The PDK used here is ASAP7 with modified .lib files: the timing, capacitance and power values were changed, while the .lef, .gds and wire RC files are unchanged. All results below are for the modified .lib, and differ from what the original PDK gives.

==> src/rtl/alu_pkg.sv <==
// Shared opcode, FSM-state and width definitions for the ALU command driver.
package alu_pkg;

  localparam int unsigned DEF_DATA_W     = 16;
  localparam int unsigned DEF_OP_W       = 4;
  localparam int unsigned DEF_FIFO_DEPTH = 4;
  localparam int unsigned DEF_CNT_W      = 16;

  localparam logic [DEF_OP_W-1:0] OP_NOP  = 4'h0;
  localparam logic [DEF_OP_W-1:0] OP_AND  = 4'h1;
  localparam logic [DEF_OP_W-1:0] OP_OR   = 4'h2;
  localparam logic [DEF_OP_W-1:0] OP_XOR  = 4'h3;
  localparam logic [DEF_OP_W-1:0] OP_ADD  = 4'h4;
  localparam logic [DEF_OP_W-1:0] OP_SUB  = 4'h5;
  localparam logic [DEF_OP_W-1:0] OP_MUL  = 4'h6;
  localparam logic [DEF_OP_W-1:0] OP_DIV  = 4'h7;
  localparam logic [DEF_OP_W-1:0] OP_MOD  = 4'h8;
  localparam logic [DEF_OP_W-1:0] OP_SHL  = 4'h9;
  localparam logic [DEF_OP_W-1:0] OP_SHR  = 4'hA;
  localparam logic [DEF_OP_W-1:0] OP_NOT  = 4'hB;
  localparam logic [DEF_OP_W-1:0] OP_INC  = 4'hC;
  localparam logic [DEF_OP_W-1:0] OP_DEC  = 4'hD;
  localparam logic [DEF_OP_W-1:0] OP_PASS = 4'hE;
  localparam logic [DEF_OP_W-1:0] OP_RST  = 4'hF;

  typedef enum logic [2:0] {
    ST_IDLE    = 3'd0,
    ST_ISSUE   = 3'd1,
    ST_CAPTURE = 3'd2,
    ST_RECOV   = 3'd3,
    ST_RESP    = 3'd4
  } state_e;

endpackage

==> src/rtl/cmd_fifo.sv <==
// Small synchronous FIFO buffering upstream ALU commands.
module cmd_fifo #(
  parameter int unsigned WIDTH = 36,
  parameter int unsigned DEPTH = 4
) (
  input  logic             clk,
  input  logic             reset_n,
  input  logic             push,
  input  logic [WIDTH-1:0] wdata,
  input  logic             pop,
  output logic [WIDTH-1:0] rdata,
  output logic             full,
  output logic             empty
);

  localparam int unsigned PTR_W = (DEPTH > 1) ? $clog2(DEPTH) : 1;

  // Extra MSB distinguishes full from empty when the index bits match.
  logic [PTR_W:0]   wptr_q;
  logic [PTR_W:0]   rptr_q;
  logic [WIDTH-1:0] mem_q [DEPTH];
  logic             do_push;
  logic             do_pop;

  assign empty   = (wptr_q == rptr_q);
  assign full    = (wptr_q[PTR_W] != rptr_q[PTR_W]) &&
                   (wptr_q[PTR_W-1:0] == rptr_q[PTR_W-1:0]);
  assign do_push = push && !full;
  assign do_pop  = pop && !empty;
  assign rdata   = mem_q[rptr_q[PTR_W-1:0]];

  // Pointer update; pointers wrap naturally at DEPTH (power of two).
  always_ff @(posedge clk or negedge reset_n) begin
    if (!reset_n) begin
      wptr_q <= '0;
      rptr_q <= '0;
    end else begin
      if (do_push) wptr_q <= wptr_q + (PTR_W+1)'(1);
      if (do_pop)  rptr_q <= rptr_q + (PTR_W+1)'(1);
    end
  end

  // Storage array, written on accepted push.
  always_ff @(posedge clk) begin
    if (do_push) mem_q[wptr_q[PTR_W-1:0]] <= wdata;
  end

endmodule

==> src/rtl/alu_cmd_driver.sv <==
// Sequences buffered commands onto the breadboard ALU and returns its results.
module alu_cmd_driver
  import alu_pkg::*;
#(
  parameter int unsigned DATA_W     = DEF_DATA_W,
  parameter int unsigned OP_W       = DEF_OP_W,
  parameter int unsigned FIFO_DEPTH = DEF_FIFO_DEPTH,
  parameter int unsigned CNT_W      = DEF_CNT_W
) (
  input  logic              clk,
  input  logic              reset_n,
  input  logic              cmd_valid,
  output logic              cmd_ready,
  input  logic [OP_W-1:0]   cmd_opcode,
  input  logic [DATA_W-1:0] cmd_a,
  input  logic [DATA_W-1:0] cmd_b,
  output logic [DATA_W-1:0] alu_a,
  output logic [DATA_W-1:0] alu_b,
  output logic [OP_W-1:0]   alu_opcode,
  input  logic [DATA_W-1:0] alu_result,
  input  logic              alu_error,
  output logic              rsp_valid,
  input  logic              rsp_ready,
  output logic [DATA_W-1:0] rsp_data,
  output logic              rsp_error,
  output logic [OP_W-1:0]   rsp_opcode,
  output logic              busy,
  output logic [CNT_W-1:0]  issued_cnt,
  output logic [CNT_W-1:0]  error_cnt
);

  localparam int unsigned CMD_W = OP_W + 2 * DATA_W;

  state_e            state_q;
  logic [DATA_W-1:0] alu_a_q;
  logic [DATA_W-1:0] alu_b_q;
  logic [OP_W-1:0]   alu_op_q;
  logic              rsp_valid_q;
  logic [DATA_W-1:0] rsp_data_q;
  logic              rsp_error_q;
  logic [OP_W-1:0]   rsp_opcode_q;
  logic [CNT_W-1:0]  issued_cnt_q;
  logic [CNT_W-1:0]  error_cnt_q;

  logic [CMD_W-1:0]  fifo_wdata;
  logic [CMD_W-1:0]  fifo_rdata;
  logic              fifo_full;
  logic              fifo_empty;
  logic              fifo_push;
  logic              fifo_pop;
  logic [OP_W-1:0]   head_op;
  logic [DATA_W-1:0] head_a;
  logic [DATA_W-1:0] head_b;

  assign fifo_wdata = {cmd_opcode, cmd_a, cmd_b};
  assign fifo_push  = cmd_valid && !fifo_full;
  assign fifo_pop   = (state_q == ST_IDLE) && !fifo_empty;
  assign head_op    = fifo_rdata[CMD_W-1 -: OP_W];
  assign head_a     = fifo_rdata[2*DATA_W-1 -: DATA_W];
  assign head_b     = fifo_rdata[DATA_W-1:0];

  cmd_fifo #(
    .WIDTH (CMD_W),
    .DEPTH (FIFO_DEPTH)
  ) u_cmd_fifo (
    .clk     (clk),
    .reset_n (reset_n),
    .push    (fifo_push),
    .wdata   (fifo_wdata),
    .pop     (fifo_pop),
    .rdata   (fifo_rdata),
    .full    (fifo_full),
    .empty   (fifo_empty)
  );

  // One-command-in-flight sequencer with registered ALU drive, response and counters.
  always_ff @(posedge clk or negedge reset_n) begin
    if (!reset_n) begin
      state_q      <= ST_IDLE;
      alu_a_q      <= '0;
      alu_b_q      <= '0;
      alu_op_q     <= OP_W'(OP_NOP);
      rsp_valid_q  <= 1'b0;
      rsp_data_q   <= '0;
      rsp_error_q  <= 1'b0;
      rsp_opcode_q <= '0;
      issued_cnt_q <= '0;
      error_cnt_q  <= '0;
    end else begin
      case (state_q)
        ST_IDLE: begin
          if (!fifo_empty) begin
            alu_a_q      <= head_a;
            alu_b_q      <= head_b;
            alu_op_q     <= head_op;
            rsp_opcode_q <= head_op;
            state_q      <= ST_ISSUE;
          end
        end
        ST_ISSUE: begin
          // ALU latches the command at this edge; park the opcode on NO-OP.
          alu_op_q <= OP_W'(OP_NOP);
          state_q  <= ST_CAPTURE;
        end
        ST_CAPTURE: begin
          if (rsp_opcode_q == OP_W'(OP_RST)) begin
            rsp_data_q  <= '0;
            rsp_error_q <= 1'b0;
            state_q     <= ST_RECOV;
          end else begin
            rsp_data_q  <= alu_result;
            rsp_error_q <= alu_error;
            rsp_valid_q <= 1'b1;
            state_q     <= ST_RESP;
          end
        end
        ST_RECOV: begin
          rsp_valid_q <= 1'b1;
          state_q     <= ST_RESP;
        end
        ST_RESP: begin
          if (rsp_ready) begin
            rsp_valid_q  <= 1'b0;
            issued_cnt_q <= issued_cnt_q + CNT_W'(1);
            error_cnt_q  <= error_cnt_q + CNT_W'(rsp_error_q);
            state_q      <= ST_IDLE;
          end
        end
        default: state_q <= ST_IDLE;
      endcase
    end
  end

  assign cmd_ready  = !fifo_full;
  assign busy       = (state_q != ST_IDLE) || !fifo_empty;
  assign alu_a      = alu_a_q;
  assign alu_b      = alu_b_q;
  assign alu_opcode = alu_op_q;
  assign rsp_valid  = rsp_valid_q;
  assign rsp_data   = rsp_data_q;
  assign rsp_error  = rsp_error_q;
  assign rsp_opcode = rsp_opcode_q;
  assign issued_cnt = issued_cnt_q;
  assign error_cnt  = error_cnt_q;

endmodule

==> config.mk <==
export PLATFORM = asap7
export DESIGN_NAME = alu_cmd_driver
export DESIGN_NICKNAME = d
export VERILOG_FILES = /design/src/rtl/alu_pkg.sv /design/src/rtl/cmd_fifo.sv /design/src/rtl/alu_cmd_driver.sv
export SDC_FILE = /design/constraint.sdc
export NUM_CORES = 1
export LEC_CHECK = 0
export BUFFER_PORTS_ARGS = -buffer_cell BUFx2_ASAP7_75t_R
export CORE_MARGIN = 0.5
export CORE_UTILIZATION = 53
export CORNER = TC
export DETAILED_ROUTE_END_ITERATION = 10
export HOLD_SLACK_MARGIN = 8.0
export PLACE_DENSITY = 0.8
export RECOVER_POWER = 100
export SLEW_MARGIN = 30
export SYNTH_ARGS = -nofsm -noshare
export SYNTH_HDL_FRONTEND = slang
export SYNTH_SLANG_ARGS = --single-unit
export TC_NLDM_LIB_FILES = /design/modified/asap7sc7p5t_AO_RVT_TT_nldm_211120.lib /design/modified/asap7sc7p5t_INVBUF_RVT_TT_nldm_220122.lib /design/modified/asap7sc7p5t_OA_RVT_TT_nldm_211120.lib /design/modified/asap7sc7p5t_SIMPLE_RVT_TT_nldm_211120.lib /design/modified/asap7sc7p5t_SEQ_RVT_TT_nldm_220123.lib
==> constraint.sdc <==
# times in ps, capacitances in fF
create_clock -name clk -period 360 [get_ports clk]
set_input_delay 0 -clock clk [delete_from_list [all_inputs] [get_ports clk]]
set_output_delay 0 -clock clk [all_outputs]
set_load 5 [all_outputs]
==> asap7_excerpts/config.mk <==
# From asap7/config.mk (excerpt)
# A value set with ?= is a default, which the design's own settings replace.
export DONT_USE_CELLS          = *x1p*_ASAP7* *xp*_ASAP7*
export DONT_USE_CELLS          += SDF* ICG*
export PLACE_DENSITY ?= 0.60
export MIN_ROUTING_LAYER       ?= M2
export MIN_CLK_ROUTING_LAYER   ?= M4
export MAX_ROUTING_LAYER       ?= M7
==> asap7_excerpts/tech.lef <==
# From asap7/lef/asap7_tech_1x_201209.lef (excerpt)
LAYER M2
  TYPE ROUTING ;
  DIRECTION HORIZONTAL ;
  WIDTH 0.018 ;
  PITCH 0.045 0.036 ;
END M2
LAYER M3
  TYPE ROUTING ;
  DIRECTION VERTICAL ;
  PITCH 0.036 ;
  WIDTH 0.018 ;
END M3
LAYER M4
  TYPE ROUTING ;
  DIRECTION HORIZONTAL ;
  PITCH 0.048 ;
  WIDTH 0.024 ;
END M4
LAYER M5
  TYPE ROUTING ;
  DIRECTION VERTICAL ;
  PITCH 0.048 ;
  WIDTH 0.024 ;
END M5
LAYER M6
  TYPE ROUTING ;
  DIRECTION HORIZONTAL ;
  PITCH 0.064 ;
  WIDTH 0.032 ;
END M6
LAYER M7
  TYPE ROUTING ;
  DIRECTION VERTICAL ;
  PITCH 0.064 ;
  WIDTH 0.032 ;
  TYPE ROUTING ;
  DIRECTION VERTICAL ;
END M7
# From asap7/lef/asap7sc7p5t_28_R_1x_220121a.lef (excerpt)
SITE asap7sc7p5t
  CLASS CORE ;
  SIZE 0.054 BY 0.270 ;
END asap7sc7p5t
==> asap7_excerpts/setRC.tcl <==
# From asap7/setRC.tcl (excerpt)
# Resistance in kohm and capacitance in fF, per um of wire. Final timing uses extracted values instead.
set_layer_rc -layer M2 -resistance 4.62311E-02 -capacitance 1.84542E-01
set_layer_rc -layer M3 -resistance 3.63251E-02 -capacitance 1.53955E-01
set_layer_rc -layer M4 -resistance 2.03083E-02 -capacitance 1.89434E-01
set_layer_rc -layer M5 -resistance 1.93005E-02 -capacitance 1.71593E-01
set_layer_rc -layer M6 -resistance 1.18619E-02 -capacitance 1.76146E-01
set_layer_rc -layer M7 -resistance 1.25311E-02 -capacitance 1.47030E-01
set_wire_rc -signal -resistance 3.23151E-02 -capacitance 1.73323E-01
set_wire_rc -clock -resistance 5.13971E-02 -capacitance 1.44549E-01
==> asap7_excerpts/modified/cells.lib <==
/* Modified .lib (not the original ASAP7 values) */
/* Excerpt of the modified library that the flow read. It holds, for a selection of cell families,
   the type with the most instances after synthesis. It also covers part of the worst setup path
   after layout. Delay tables are given for some arcs of that path, cut to the rows and columns near
   its slews and loads. Of an arc's conditions, only those that set its delay on the path are kept.
   The other tables are samples, cut to their first index points. All files have the units and
   conditions of the first. Other cells, attributes and tables are omitted. */
/* /design/modified/asap7sc7p5t_AO_RVT_TT_nldm_211120.lib (modified) */
library (asap7sc7p5t_AO_RVT_TT_nldm_211120) {
  delay_model : table_lookup;
  capacitive_load_unit (1,ff);
  leakage_power_unit : "1pW";
  time_unit : "1ps";
  voltage_unit : "1V";
  input_threshold_pct_fall : 50;
  input_threshold_pct_rise : 50;
  nom_voltage : 0.7;
  output_threshold_pct_fall : 50;
  output_threshold_pct_rise : 50;
  slew_lower_threshold_pct_fall : 10;
  slew_lower_threshold_pct_rise : 10;
  slew_upper_threshold_pct_fall : 90;
  slew_upper_threshold_pct_rise : 90;
  lu_table_template (delay_template_7x7_x1) {
    variable_1 : input_net_transition;
    variable_2 : total_output_net_capacitance;
  }
  cell (AO22x1_ASAP7_75t_R) {
    area : 0.13122;
    leakage_power () {
      value : 92.127;
    }
    pin (Y) {
      direction : output;
      function : "(A1 * A2) + (B1 * B2)";
      max_capacitance : 46.08;
      timing () {
        related_pin : "A1";
        timing_sense : positive_unate;
        timing_type : combinational;
        cell_rise (delay_template_7x7_x1) {
          index_1 ("5, 10");
          index_2 ("0.72, 1.44, 2.88");
          values ( \
            "27.4325, 32.1171, 40.2987", \
            "28.9779, 33.6591, 41.8406" \
          );
        }
      }
    }
    pin (A1) {
      direction : input;
      capacitance : 0.377019;
      rise_capacitance : 0.377019;
      fall_capacitance : 0.376463;
    }
    pin (A2) {
      direction : input;
      capacitance : 0.412662;
      rise_capacitance : 0.408302;
      fall_capacitance : 0.412662;
    }
    pin (B1) {
      direction : input;
      capacitance : 0.400901;
      rise_capacitance : 0.400901;
      fall_capacitance : 0.395505;
    }
    pin (B2) {
      direction : input;
      capacitance : 0.427676;
      rise_capacitance : 0.427676;
      fall_capacitance : 0.427471;
    }
  }
}
/* /design/modified/asap7sc7p5t_INVBUF_RVT_TT_nldm_220122.lib (modified) */
library (asap7sc7p5t_INVBUF_RVT_TT_nldm_211120) {
  lu_table_template (delay_template_7x7_x1) {
    variable_1 : input_net_transition;
    variable_2 : total_output_net_capacitance;
  }
  cell (BUFx24_ASAP7_75t_R) {
    area : 0.4374;
    pin (Y) {
      direction : output;
      function : "A";
      max_capacitance : 1474.56;
      timing () {
        related_pin : "A";
        timing_sense : positive_unate;
        timing_type : combinational;
        cell_fall (delay_template_7x7_x1) {
          index_1 ("20, 40");
          index_2 ("23.04, 46.08, 92.16, 184.32");
          values ( \
            "40.6821, 47.047, 58.0897, 78.446", \
            "49.6717, 56.0481, 67.1051, 87.3916" \
          );
        }
      }
    }
    pin (A) {
      direction : input;
      capacitance : 2.7028;
      rise_capacitance : 2.70225;
      fall_capacitance : 2.7028;
    }
  }
  cell (BUFx2_ASAP7_75t_R) {
    area : 0.0729;
    leakage_power () {
      value : 124.148;
    }
    pin (Y) {
      direction : output;
      function : "A";
      max_capacitance : 92.16;
    }
    pin (A) {
      direction : input;
      capacitance : 0.614421;
      rise_capacitance : 0.614421;
      fall_capacitance : 0.614364;
    }
  }
  cell (BUFx3_ASAP7_75t_R) {
    area : 0.08748;
    pin (Y) {
      direction : output;
      function : "A";
      max_capacitance : 92.16;
      timing () {
        related_pin : "A";
        timing_sense : positive_unate;
        timing_type : combinational;
        cell_fall (delay_template_7x7_x1) {
          index_1 ("20, 40");
          index_2 ("2.88, 5.76");
          values ( \
            "29.8108, 34.4065", \
            "37.5858, 42.334" \
          );
        }
      }
    }
    pin (A) {
      direction : input;
      capacitance : 0.724028;
      rise_capacitance : 0.724028;
      fall_capacitance : 0.724001;
    }
  }
  cell (INVx1_ASAP7_75t_R) {
    area : 0.04374;
    leakage_power () {
      value : 50.1356;
    }
    pin (Y) {
      direction : output;
      function : "!A";
      max_capacitance : 46.08;
      timing () {
        related_pin : "A";
        timing_sense : negative_unate;
        timing_type : combinational;
        cell_rise (delay_template_7x7_x1) {
          index_1 ("5, 10");
          index_2 ("0.72, 1.44, 2.88");
          values ( \
            "11.5349, 16.4349, 26.0111", \
            "14.5279, 19.3986, 28.9125" \
          );
        }
      }
    }
    pin (A) {
      direction : input;
      capacitance : 0.570334;
      rise_capacitance : 0.570334;
      fall_capacitance : 0.570075;
    }
  }
}
/* /design/modified/asap7sc7p5t_OA_RVT_TT_nldm_211120.lib (modified) */
library (asap7sc7p5t_OA_RVT_TT_nldm_211120) {
  lu_table_template (delay_template_7x7_x1) {
    variable_1 : input_net_transition;
    variable_2 : total_output_net_capacitance;
  }
  power_lut_template (power_template_7x7_x1) {
    variable_1 : input_transition_time;
    variable_2 : total_output_net_capacitance;
  }
  cell (OA211x2_ASAP7_75t_R) {
    area : 0.11664;
    pin (Y) {
      direction : output;
      function : "(A1 * B * C) + (A2 * B * C)";
      max_capacitance : 92.16;
      timing () {
        related_pin : "B";
        timing_sense : positive_unate;
        timing_type : combinational;
        when : "(A1 * !A2 * C)";
        cell_rise (delay_template_7x7_x1) {
          index_1 ("40, 80");
          index_2 ("1.44, 2.88");
          values ( \
            "54.6766, 60.9753", \
            "64.9859, 71.604" \
          );
        }
      }
    }
    pin (A1) {
      direction : input;
      capacitance : 0.527139;
      rise_capacitance : 0.521773;
      fall_capacitance : 0.527139;
    }
    pin (A2) {
      direction : input;
      capacitance : 0.558261;
      rise_capacitance : 0.557983;
      fall_capacitance : 0.558261;
    }
    pin (B) {
      direction : input;
      capacitance : 0.425317;
      rise_capacitance : 0.425317;
      fall_capacitance : 0.418553;
    }
    pin (C) {
      direction : input;
      capacitance : 0.43681;
      rise_capacitance : 0.43681;
      fall_capacitance : 0.427524;
    }
  }
  cell (OA21x2_ASAP7_75t_R) {
    area : 0.10206;
    leakage_power () {
      value : 135.145;
    }
    pin (Y) {
      direction : output;
      function : "(A1 * B) + (A2 * B)";
      max_capacitance : 92.16;
      timing () {
        related_pin : "B";
        timing_sense : positive_unate;
        timing_type : combinational;
        when : "(A1 * !A2)";
        cell_rise (delay_template_7x7_x1) {
          index_1 ("10, 20");
          index_2 ("1.44, 2.88, 5.76");
          values ( \
            "35.5626, 41.2604, 51.1695", \
            "39.1102, 44.7989, 54.69" \
          );
        }
      }
      internal_power () {
        related_pin : "B";
        when : "(!A1 * A2)";
        rise_power (power_template_7x7_x1) {
          index_1 ("5, 10");
          index_2 ("1.44, 2.88");
          values ( \
            "0.106412, 0.111554", \
            "0.104143, 0.109131" \
          );
        }
      }
    }
    pin (A1) {
      direction : input;
      capacitance : 0.599059;
      rise_capacitance : 0.590917;
      fall_capacitance : 0.599059;
    }
    pin (A2) {
      direction : input;
      capacitance : 0.631682;
      rise_capacitance : 0.630638;
      fall_capacitance : 0.631682;
    }
    pin (B) {
      direction : input;
      capacitance : 0.618466;
      rise_capacitance : 0.618466;
      fall_capacitance : 0.61032;
    }
  }
}
/* /design/modified/asap7sc7p5t_SIMPLE_RVT_TT_nldm_211120.lib (modified) */
library (asap7sc7p5t_SIMPLE_RVT_TT_nldm_211120) {
  lu_table_template (delay_template_7x7_x1) {
    variable_1 : input_net_transition;
    variable_2 : total_output_net_capacitance;
  }
  power_lut_template (power_template_7x7_x1) {
    variable_1 : input_transition_time;
    variable_2 : total_output_net_capacitance;
  }
  cell (AND2x2_ASAP7_75t_R) {
    area : 0.08748;
    leakage_power () {
      value : 122.825;
    }
    pin (Y) {
      direction : output;
      function : "(A * B)";
      max_capacitance : 92.16;
      timing () {
        related_pin : "A";
        timing_sense : positive_unate;
        timing_type : combinational;
        cell_rise (delay_template_7x7_x1) {
          index_1 ("5, 10, 20");
          index_2 ("1.44, 2.88");
          values ( \
            "37.6735, 44.6204", \
            "40.0218, 46.9478", \
            "44.4975, 51.4116" \
          );
        }
      }
    }
    pin (A) {
      direction : input;
      capacitance : 0.497826;
      rise_capacitance : 0.497826;
      fall_capacitance : 0.484206;
    }
    pin (B) {
      direction : input;
      capacitance : 0.542112;
      rise_capacitance : 0.541806;
      fall_capacitance : 0.542112;
    }
  }
  cell (NAND2x1_ASAP7_75t_R) {
    area : 0.08748;
    leakage_power () {
      value : 82.112;
    }
    pin (Y) {
      direction : output;
      function : "(!A) + (!B)";
      max_capacitance : 46.08;
      timing () {
        related_pin : "A";
        timing_sense : negative_unate;
        timing_type : combinational;
        cell_rise (delay_template_7x7_x1) {
          index_1 ("160, 320");
          index_2 ("0.72, 1.44");
          values ( \
            "49.3285, 58.7464", \
            "70.072, 82.4946" \
          );
        }
      }
    }
    pin (A) {
      direction : input;
      capacitance : 0.92087;
      rise_capacitance : 0.92087;
      fall_capacitance : 0.887193;
    }
    pin (B) {
      direction : input;
      capacitance : 0.921008;
      rise_capacitance : 0.919624;
      fall_capacitance : 0.921008;
    }
  }
  cell (NOR3x1_ASAP7_75t_R) {
    area : 0.16038;
    leakage_power () {
      value : 66.5171;
    }
    pin (Y) {
      direction : output;
      function : "(!A * !B * !C)";
      max_capacitance : 46.08;
      timing () {
        related_pin : "A";
        timing_sense : negative_unate;
        timing_type : combinational;
        cell_rise (delay_template_7x7_x1) {
          index_1 ("5, 10");
          index_2 ("0.72, 1.44");
          values ( \
            "14.6614, 19.4418", \
            "16.8162, 21.7291" \
          );
        }
      }
    }
    pin (A) {
      direction : input;
      capacitance : 1.4869;
      rise_capacitance : 1.4869;
      fall_capacitance : 1.48342;
    }
    pin (B) {
      direction : input;
      capacitance : 1.44438;
      rise_capacitance : 1.38648;
      fall_capacitance : 1.44438;
    }
    pin (C) {
      direction : input;
      capacitance : 1.39578;
      rise_capacitance : 1.33176;
      fall_capacitance : 1.39578;
    }
  }
  cell (OR3x1_ASAP7_75t_R) {
    area : 0.08748;
    pin (Y) {
      direction : output;
      function : "(A) + (B) + (C)";
      max_capacitance : 46.08;
      timing () {
        related_pin : "C";
        timing_sense : positive_unate;
        timing_type : combinational;
        cell_rise (delay_template_7x7_x1) {
          index_1 ("10, 20, 40, 80");
          index_2 ("0.72, 1.44");
          values ( \
            "26.1027, 31.2292", \
            "31.2197, 36.2743", \
            "38.5413, 43.6628", \
            "48.3784, 53.5667" \
          );
        }
      }
    }
    pin (A) {
      direction : input;
      capacitance : 0.621084;
      rise_capacitance : 0.621084;
      fall_capacitance : 0.618883;
    }
    pin (B) {
      direction : input;
      capacitance : 0.580715;
      rise_capacitance : 0.56883;
      fall_capacitance : 0.580715;
    }
    pin (C) {
      direction : input;
      capacitance : 0.581015;
      rise_capacitance : 0.568022;
      fall_capacitance : 0.581015;
    }
  }
  cell (OR4x1_ASAP7_75t_R) {
    area : 0.10206;
    leakage_power () {
      value : 64.8436;
    }
    pin (Y) {
      direction : output;
      function : "(A) + (B) + (C) + (D)";
      max_capacitance : 46.08;
      internal_power () {
        related_pin : "D";
        rise_power (power_template_7x7_x1) {
          index_1 ("5, 10");
          index_2 ("0.72, 1.44");
          values ( \
            "0.0654127, 0.068104", \
            "0.0633219, 0.0658847" \
          );
        }
      }
    }
    pin (A) {
      direction : input;
      capacitance : 0.625984;
      rise_capacitance : 0.625984;
      fall_capacitance : 0.622123;
    }
    pin (B) {
      direction : input;
      capacitance : 0.579448;
      rise_capacitance : 0.568128;
      fall_capacitance : 0.579448;
    }
    pin (C) {
      direction : input;
      capacitance : 0.575166;
      rise_capacitance : 0.56388;
      fall_capacitance : 0.575166;
    }
    pin (D) {
      direction : input;
      capacitance : 0.595594;
      rise_capacitance : 0.582532;
      fall_capacitance : 0.595594;
    }
  }
  cell (TIEHIx1_ASAP7_75t_R) {
    area : 0.04374;
    leakage_power () {
      value : 0.648856;
    }
    pin (H) {
      direction : output;
      function : "1";
    }
  }
  cell (XNOR2x2_ASAP7_75t_R) {
    area : 0.16038;
    leakage_power () {
      value : 224.71;
    }
    pin (Y) {
      direction : output;
      function : "(A * B) + (!A * !B)";
      max_capacitance : 92.16;
      timing () {
        related_pin : "A";
        timing_sense : positive_unate;
        timing_type : combinational;
        when : "B";
        cell_rise (delay_template_7x7_x1) {
          index_1 ("5, 10");
          index_2 ("1.44, 2.88");
          values ( \
            "28.6004, 33.4272", \
            "30.1084, 34.9345" \
          );
        }
      }
    }
    pin (A) {
      direction : input;
      capacitance : 1.0991;
      rise_capacitance : 1.09428;
      fall_capacitance : 1.0991;
    }
    pin (B) {
      direction : input;
      capacitance : 1.06259;
      rise_capacitance : 1.06259;
      fall_capacitance : 0.94442;
    }
  }
}
/* /design/modified/asap7sc7p5t_SEQ_RVT_TT_nldm_220123.lib (modified) */
library (asap7sc7p5t_SEQ_RVT_TT_nldm_220123) {
  lu_table_template (delay_template_7x7) {
    variable_1 : input_net_transition;
    variable_2 : total_output_net_capacitance;
  }
  power_lut_template (passive_power_template_7x1) {
    variable_1 : input_transition_time;
  }
  cell (DFFASRHQNx1_ASAP7_75t_R) {
    area : 0.37908;
    pin (QN) {
      direction : output;
      function : "IQN";
      max_capacitance : 46.08;
      timing () {
        related_pin : "CLK";
        timing_sense : non_unate;
        timing_type : rising_edge;
        cell_fall (delay_template_7x7) {
          index_1 ("20, 40");
          index_2 ("1.44, 2.88, 5.76");
          values ( \
            "79.0211, 90.3828, 107.172", \
            "86.1024, 97.4674, 114.262" \
          );
        }
      }
    }
    pin (CLK) {
      direction : input;
      capacitance : 0.555479;
      rise_capacitance : 0.555479;
      fall_capacitance : 0.553315;
    }
    pin (D) {
      direction : input;
      capacitance : 0.674015;
      rise_capacitance : 0.674015;
      fall_capacitance : 0.670506;
    }
    pin (RESETN) {
      direction : input;
      capacitance : 0.887748;
      rise_capacitance : 0.887748;
      fall_capacitance : 0.884789;
    }
    pin (SETN) {
      direction : input;
      capacitance : 1.29534;
      rise_capacitance : 1.29269;
      fall_capacitance : 1.29534;
    }
    ff (IQN,IQNN) {
      clear : "!SETN";
      clocked_on : "CLK";
      next_state : "!D";
      preset : "!RESETN";
    }
  }
  cell (DFFHQNx1_ASAP7_75t_R) {
    area : 0.2916;
    leakage_power () {
      value : 229.737;
    }
    pin (QN) {
      direction : output;
      function : "IQN";
      max_capacitance : 46.08;
    }
    pin (CLK) {
      direction : input;
      capacitance : 0.569683;
      rise_capacitance : 0.56936;
      fall_capacitance : 0.569683;
      internal_power () {
        when : "(!D * !QN)";
        fall_power (passive_power_template_7x1) {
          index_1 ("5, 10, 20");
          values ( \
            "0.522192, 0.519069, 0.5137" \
          );
        }
      }
    }
    pin (D) {
      direction : input;
      capacitance : 0.670586;
      rise_capacitance : 0.670586;
      fall_capacitance : 0.666847;
    }
    ff (IQN,IQNN) {
      clocked_on : "CLK";
      next_state : "!D";
    }
  }
}
(results with the modified .lib)
---- The excerpt's cells in the synthesized netlist ----
cells by type
  cell type                      count  area of all instances (sq um)
  INVx1                          206    9.010
  OA21x2                         183    18.677
  DFFHQNx1                       144    41.990
  OR4x1                          125    12.758
  NAND2x1                        108    9.448
  DFFASRHQNx1                    99     37.529
  OA211x2                        77     8.981
  BUFx2                          65     4.738
  OR3x1                          53     4.636
  XNOR2x2                        30     4.811
  BUFx3                          24     2.100
  AO22x1                         17     2.231
  AND2x2                         5      0.437
  NOR3x1                         3      0.481
  TIEHIx1                        1      0.044
  types not in the excerpt (16)  49     6.109
  total                          1189   163.981

---- Slew, load and delay along the final worst setup path ----
Extracted parasitics: loads include the wires, and delays are computed at the effective capacitance, not at the whole load.
start of the path
  path type ............................... reg2reg
  clock arrival at the launching flip-flop .. 131.4 ps
arc by arc
  cell type    pins     edge in and out  input wire delay (ps)  input transition (ps)  output load (fF)  arc delay (ps)
  DFFASRHQNx1  CLK->QN  rise->fall       0.0                    21.9                   1.83              82.7
  BUFx3        A->Y     fall->fall       0.1                    38.7                   5.22              40.8
  BUFx24       A->Y     fall->fall       0.4                    21.6                   78.41             39.1
  NAND2x1      A->Y     fall->rise       67.2                   213.9                  0.73              56.5
  OA211x2      B->Y     rise->rise       0.1                    56.0                   0.93              56.5
  OR3x1        C->Y     rise->rise       0.1                    27.3                   0.92              35.3
  OA21x2       B->Y     rise->rise       0.1                    19.5                   0.75              36.2
end of the path
  arrival ................................. 546.6 ps
  required time ........................... 468.5 ps
  setup slack ............................. -78.1 ps

(results with the modified .lib)
==> run summary <==
Status: finished, violations left
Failing checks: setup timing
Final setup viols: 179
Hpwl dp: 2.15 mm
Top layer reached by signal wires: M5
TritonCTS Buffers: 28
# fillers: 1228
Critical path's largest stage delay: 83 ps
Area Growth Syn to Fin: 35.6%
Reg-to-reg endpoint: alu_b[11]$_DFFE_PN0P_
FMAX: 2280 MHz
DR vias: 14000
Global-route wire length before repair: 6.38 mm
Yosys cell types: 31
CP Launch Type: flip-flop
Critical path endpoint category: flip-flop
WL/cell: 2.16 µm
Clk_skew: 10.4 ps
Synthesized cell area: 164 µm²
Initial DRT Pass Iterations: 4
# IOs: 149
Crit-path cells: BUFx3 > BUFx24 > NAND2x1 > OA211x2 > OR3x1 > OA21x2
Critical path fanouts, max: 90
Register area share after synthesis: 48.5%
Skew-Pair Late Insertion Delay: 132 ps
Nets@finish: 1858
Rows: 64
PortBufs: 148
Vias in the first global route: 12600
Worst relative slew slack: 30.5%
Via/cell ratio: 7.20
PwrDens: 21000 nW/µm²
Post-synth ARST share: 40.7%
Setup_tns: -7877 ps
Hold crit path type: primary input to flip-flop
R2R cell count: 6
H-tree depth: 1
Worst r2r src: u_cmd_fifo.rptr_q[1]$_DFFE_PN0P_
CTS root buffer: BUFx4
YS warnings: 1
Max Cap Viol: 0
GRT Total Usage: 14.3%
Die H: 18.6 µm
Worst Tran Pin Value: 222 ps
Clock net sink count: 243
Mean Syn Cell Area: 0.138 µm²
Clock transition at path regs: 22 ps
Top delay family on crit path: compound AO/OA/AOI/OAI gates
Critical path arrival: 547 ps
Largest net degree at the start of global routing: 91
Routed Antenna Nets: 0
1st-iter DRT viols: 283
Hold Vio Cnt, Final: 0
FF+latch count, synth: 243
GPL Wtd Cong: 0.553
CP bufs+invs: 2
DR WL M3: 2.22 mm
CORE AREA: 302 µm²
Slowest-stage cell, CP: DFFASRHQNx1
M2 WL: 1.35 mm
Max IR drop VDD: 7850 µV
Final setup margin: -78.1 ps
WHS Endpoint: u_cmd_fifo.mem_q[0][28]$_DFFE_PP_
Share of post-route cells with drive strength above 1: 51.5%
DRC errors left: 0
WHS Path Cells: 6
Post-synth top flop: DFFHQNx1
Routed WL: 4.21 mm
Pwr Total: 4.67 mW
Hold WS: 15.8 ps
Final min period: 438 ps
Total congestion overflow: 0
RSZ-0062 raised after global routing: yes
Die area: 346 µm²
Slew Limit Fails: 0
Leakage power: 168 nW
Gate Count Post-Synth: 1189
Initial Util: 54.2%
Clock Tree Buf Depth: 3
Ant diodes: 0
Fin crit share: 122%
CP Class: flip-flop to flip-flop
Die Wd: 18.6 µm
Critical Path RT: 468 ps
CTS tree: built
Reg-to-reg setup timing slack: -78 ps
Hold wc startpoint: cmd_valid
WL M4: 530 µm
Fin util: 73.5%
Yosys cell counts (4+ instances only):
| cell type | n | area (µm²) |
|---|---|---|
| OR2x2 | 7 | 0.612 |
| AND2x2 | 5 | 0.437 |
| OR5x1 | 8 | 0.933 |
| XNOR2x2 | 30 | 4.81 |
| OR3x1 | 53 | 4.64 |
| OR4x1 | 125 | 12.8 |
| INVx1 | 206 | 9.01 |
| DFFHQNx1 | 144 | 42.0 |
| OA21x2 | 183 | 18.7 |
| BUFx3 | 24 | 2.10 |
| OAI21x1 | 5 | 0.583 |
| OA211x2 | 77 | 8.98 |
| AO22x1 | 17 | 2.23 |
| DFFASRHQNx1 | 99 | 37.5 |
| XNOR2x1 | 4 | 0.700 |
| BUFx2 | 65 | 4.74 |
| NAND2x1 | 108 | 9.45 |
how the worst max path moves through the flow:
stage	start	endpoint	slack [ps]	cells after the start
detailed placement	u_cmd_fifo.wptr_q[2]$_DFFE_PN0P_	alu_a[1]$_DFFE_PN0P_	-34	5
CTS	u_cmd_fifo.wptr_q[2]$_DFFE_PN0P_	busy	-55	6
global route	u_cmd_fifo.rptr_q[2]$_DFFE_PN0P_	busy	-71	6
floorplan	u_cmd_fifo.wptr_q[1]$_DFFE_PN0P_	alu_opcode[0]$_DFFE_PN0P_	-49	6
finish	u_cmd_fifo.rptr_q[1]$_DFFE_PN0P_	alu_b[11]$_DFFE_PN0P_	-78	6
global placement	u_cmd_fifo.wptr_q[0]$_DFFE_PN0P_	u_cmd_fifo.mem_q[2][18]$_DFFE_PP_	-26	5
worst min-delay path, stage by stage:
cell	delay (ps)
BUFx2	16
BUFx2	25
NAND3x1	14
AO31x2	29
BUFx6f	35
OA21x2	44
layout make-up:
cell class | instances | area, µm² | share of cell area, %
multi-input cells | 644 | 68.3 | 30.7
well taps | 128 | 3.73 | 1.68
tie cells | 99 | 4.33 | 1.95
clock buffers | 42 | 6.07 | 2.73
inverters | 207 | 9.20 | 4.14
clock inverters | 9 | 0.671 | 0.302
flip-flops and latches | 243 | 79.5 | 35.8
repair buffers | 578 | 50.6 | 22.7
metal layers:
metal / track usage, % / up-vias
M7: 0 / -
M1: - / 5125
M2: 32.3 / 7572
M4: 2.50 / 153
M6: 0 / 0
M3: 31.9 / 1191
M5: 2.45 / 0
stage by stage:
stage / cell area [µm²] / cells / setup slack (ps)
after floorplan: 170 / 1287 / -49.1
after global placement: 184 / 1544 / -26.4
after detailed placement: 184 / 1544 / -33.9
after CTS: 221 / 1934 / -55.1
after global routing: 222 / 1950 / -70.6
final: 222 / 1950 / -78.1
cells by family (layout without fill, tap and decap cells):
| group | after synthesis | count (layout) | synth area share [%] |
|---|---|---|---|
| and+or+nand+nor | 321 | 321 | 18.7 |
| DFF | 243 | 243 | 48.5 |
| xor gates and xnor gates | 36 | 36 | 3.56 |
| AOI/OAI and AO/OA | 287 | 287 | 19.1 |
| buffers and inverters | 301 | 836 | 10.1 |
| other | 1 | 99 | 0.0267 |
report_power, final:
group	switching [mW]	total, mW	internal [mW]
sequential	0.166	1.43	1.26
clock	0.322	0.673	0.352
combinational	1.39	2.56	1.17
cell usage in the layout, fill, tap and decap left out, types with 30 or more instances in the layout:
cell         instances
DFFASRHQNx1         99
BUFx2              465
NAND2x1            108
INVx1              210
OR3x1               53
TIEHIx1             99
OA21x2             183
XNOR2x2             30
DFFHQNx1           144
BUFx6f              38
OR4x1              125
BUFx3               52
OA211x2             77
timing repair:
| item | CTS | global route |
|---|---|---|
| gates cloned | 24 | 7 |
| hold buffers | 294 | 1 |
| pin swaps | 55 | 44 |
| setup endpoints to repair | 212 | 233 |
| hold endpoints to repair | 268 | 4 |
| setup buffers | 21 | 15 |
sequential cells by signal, summed over array words and instances, names as in the netlist:
register and cells:
u_cmd_fifo.mem_q 144, alu_a 16, alu_b 16, error_cnt 16
issued_cnt 16, rsp_data 16, alu_opcode 4, rsp_opcode 4
state_q 3, u_cmd_fifo.rptr_q 3, u_cmd_fifo.wptr_q 3, rsp_error 1
rsp_valid 1
(Power assumes the default switching activity.)
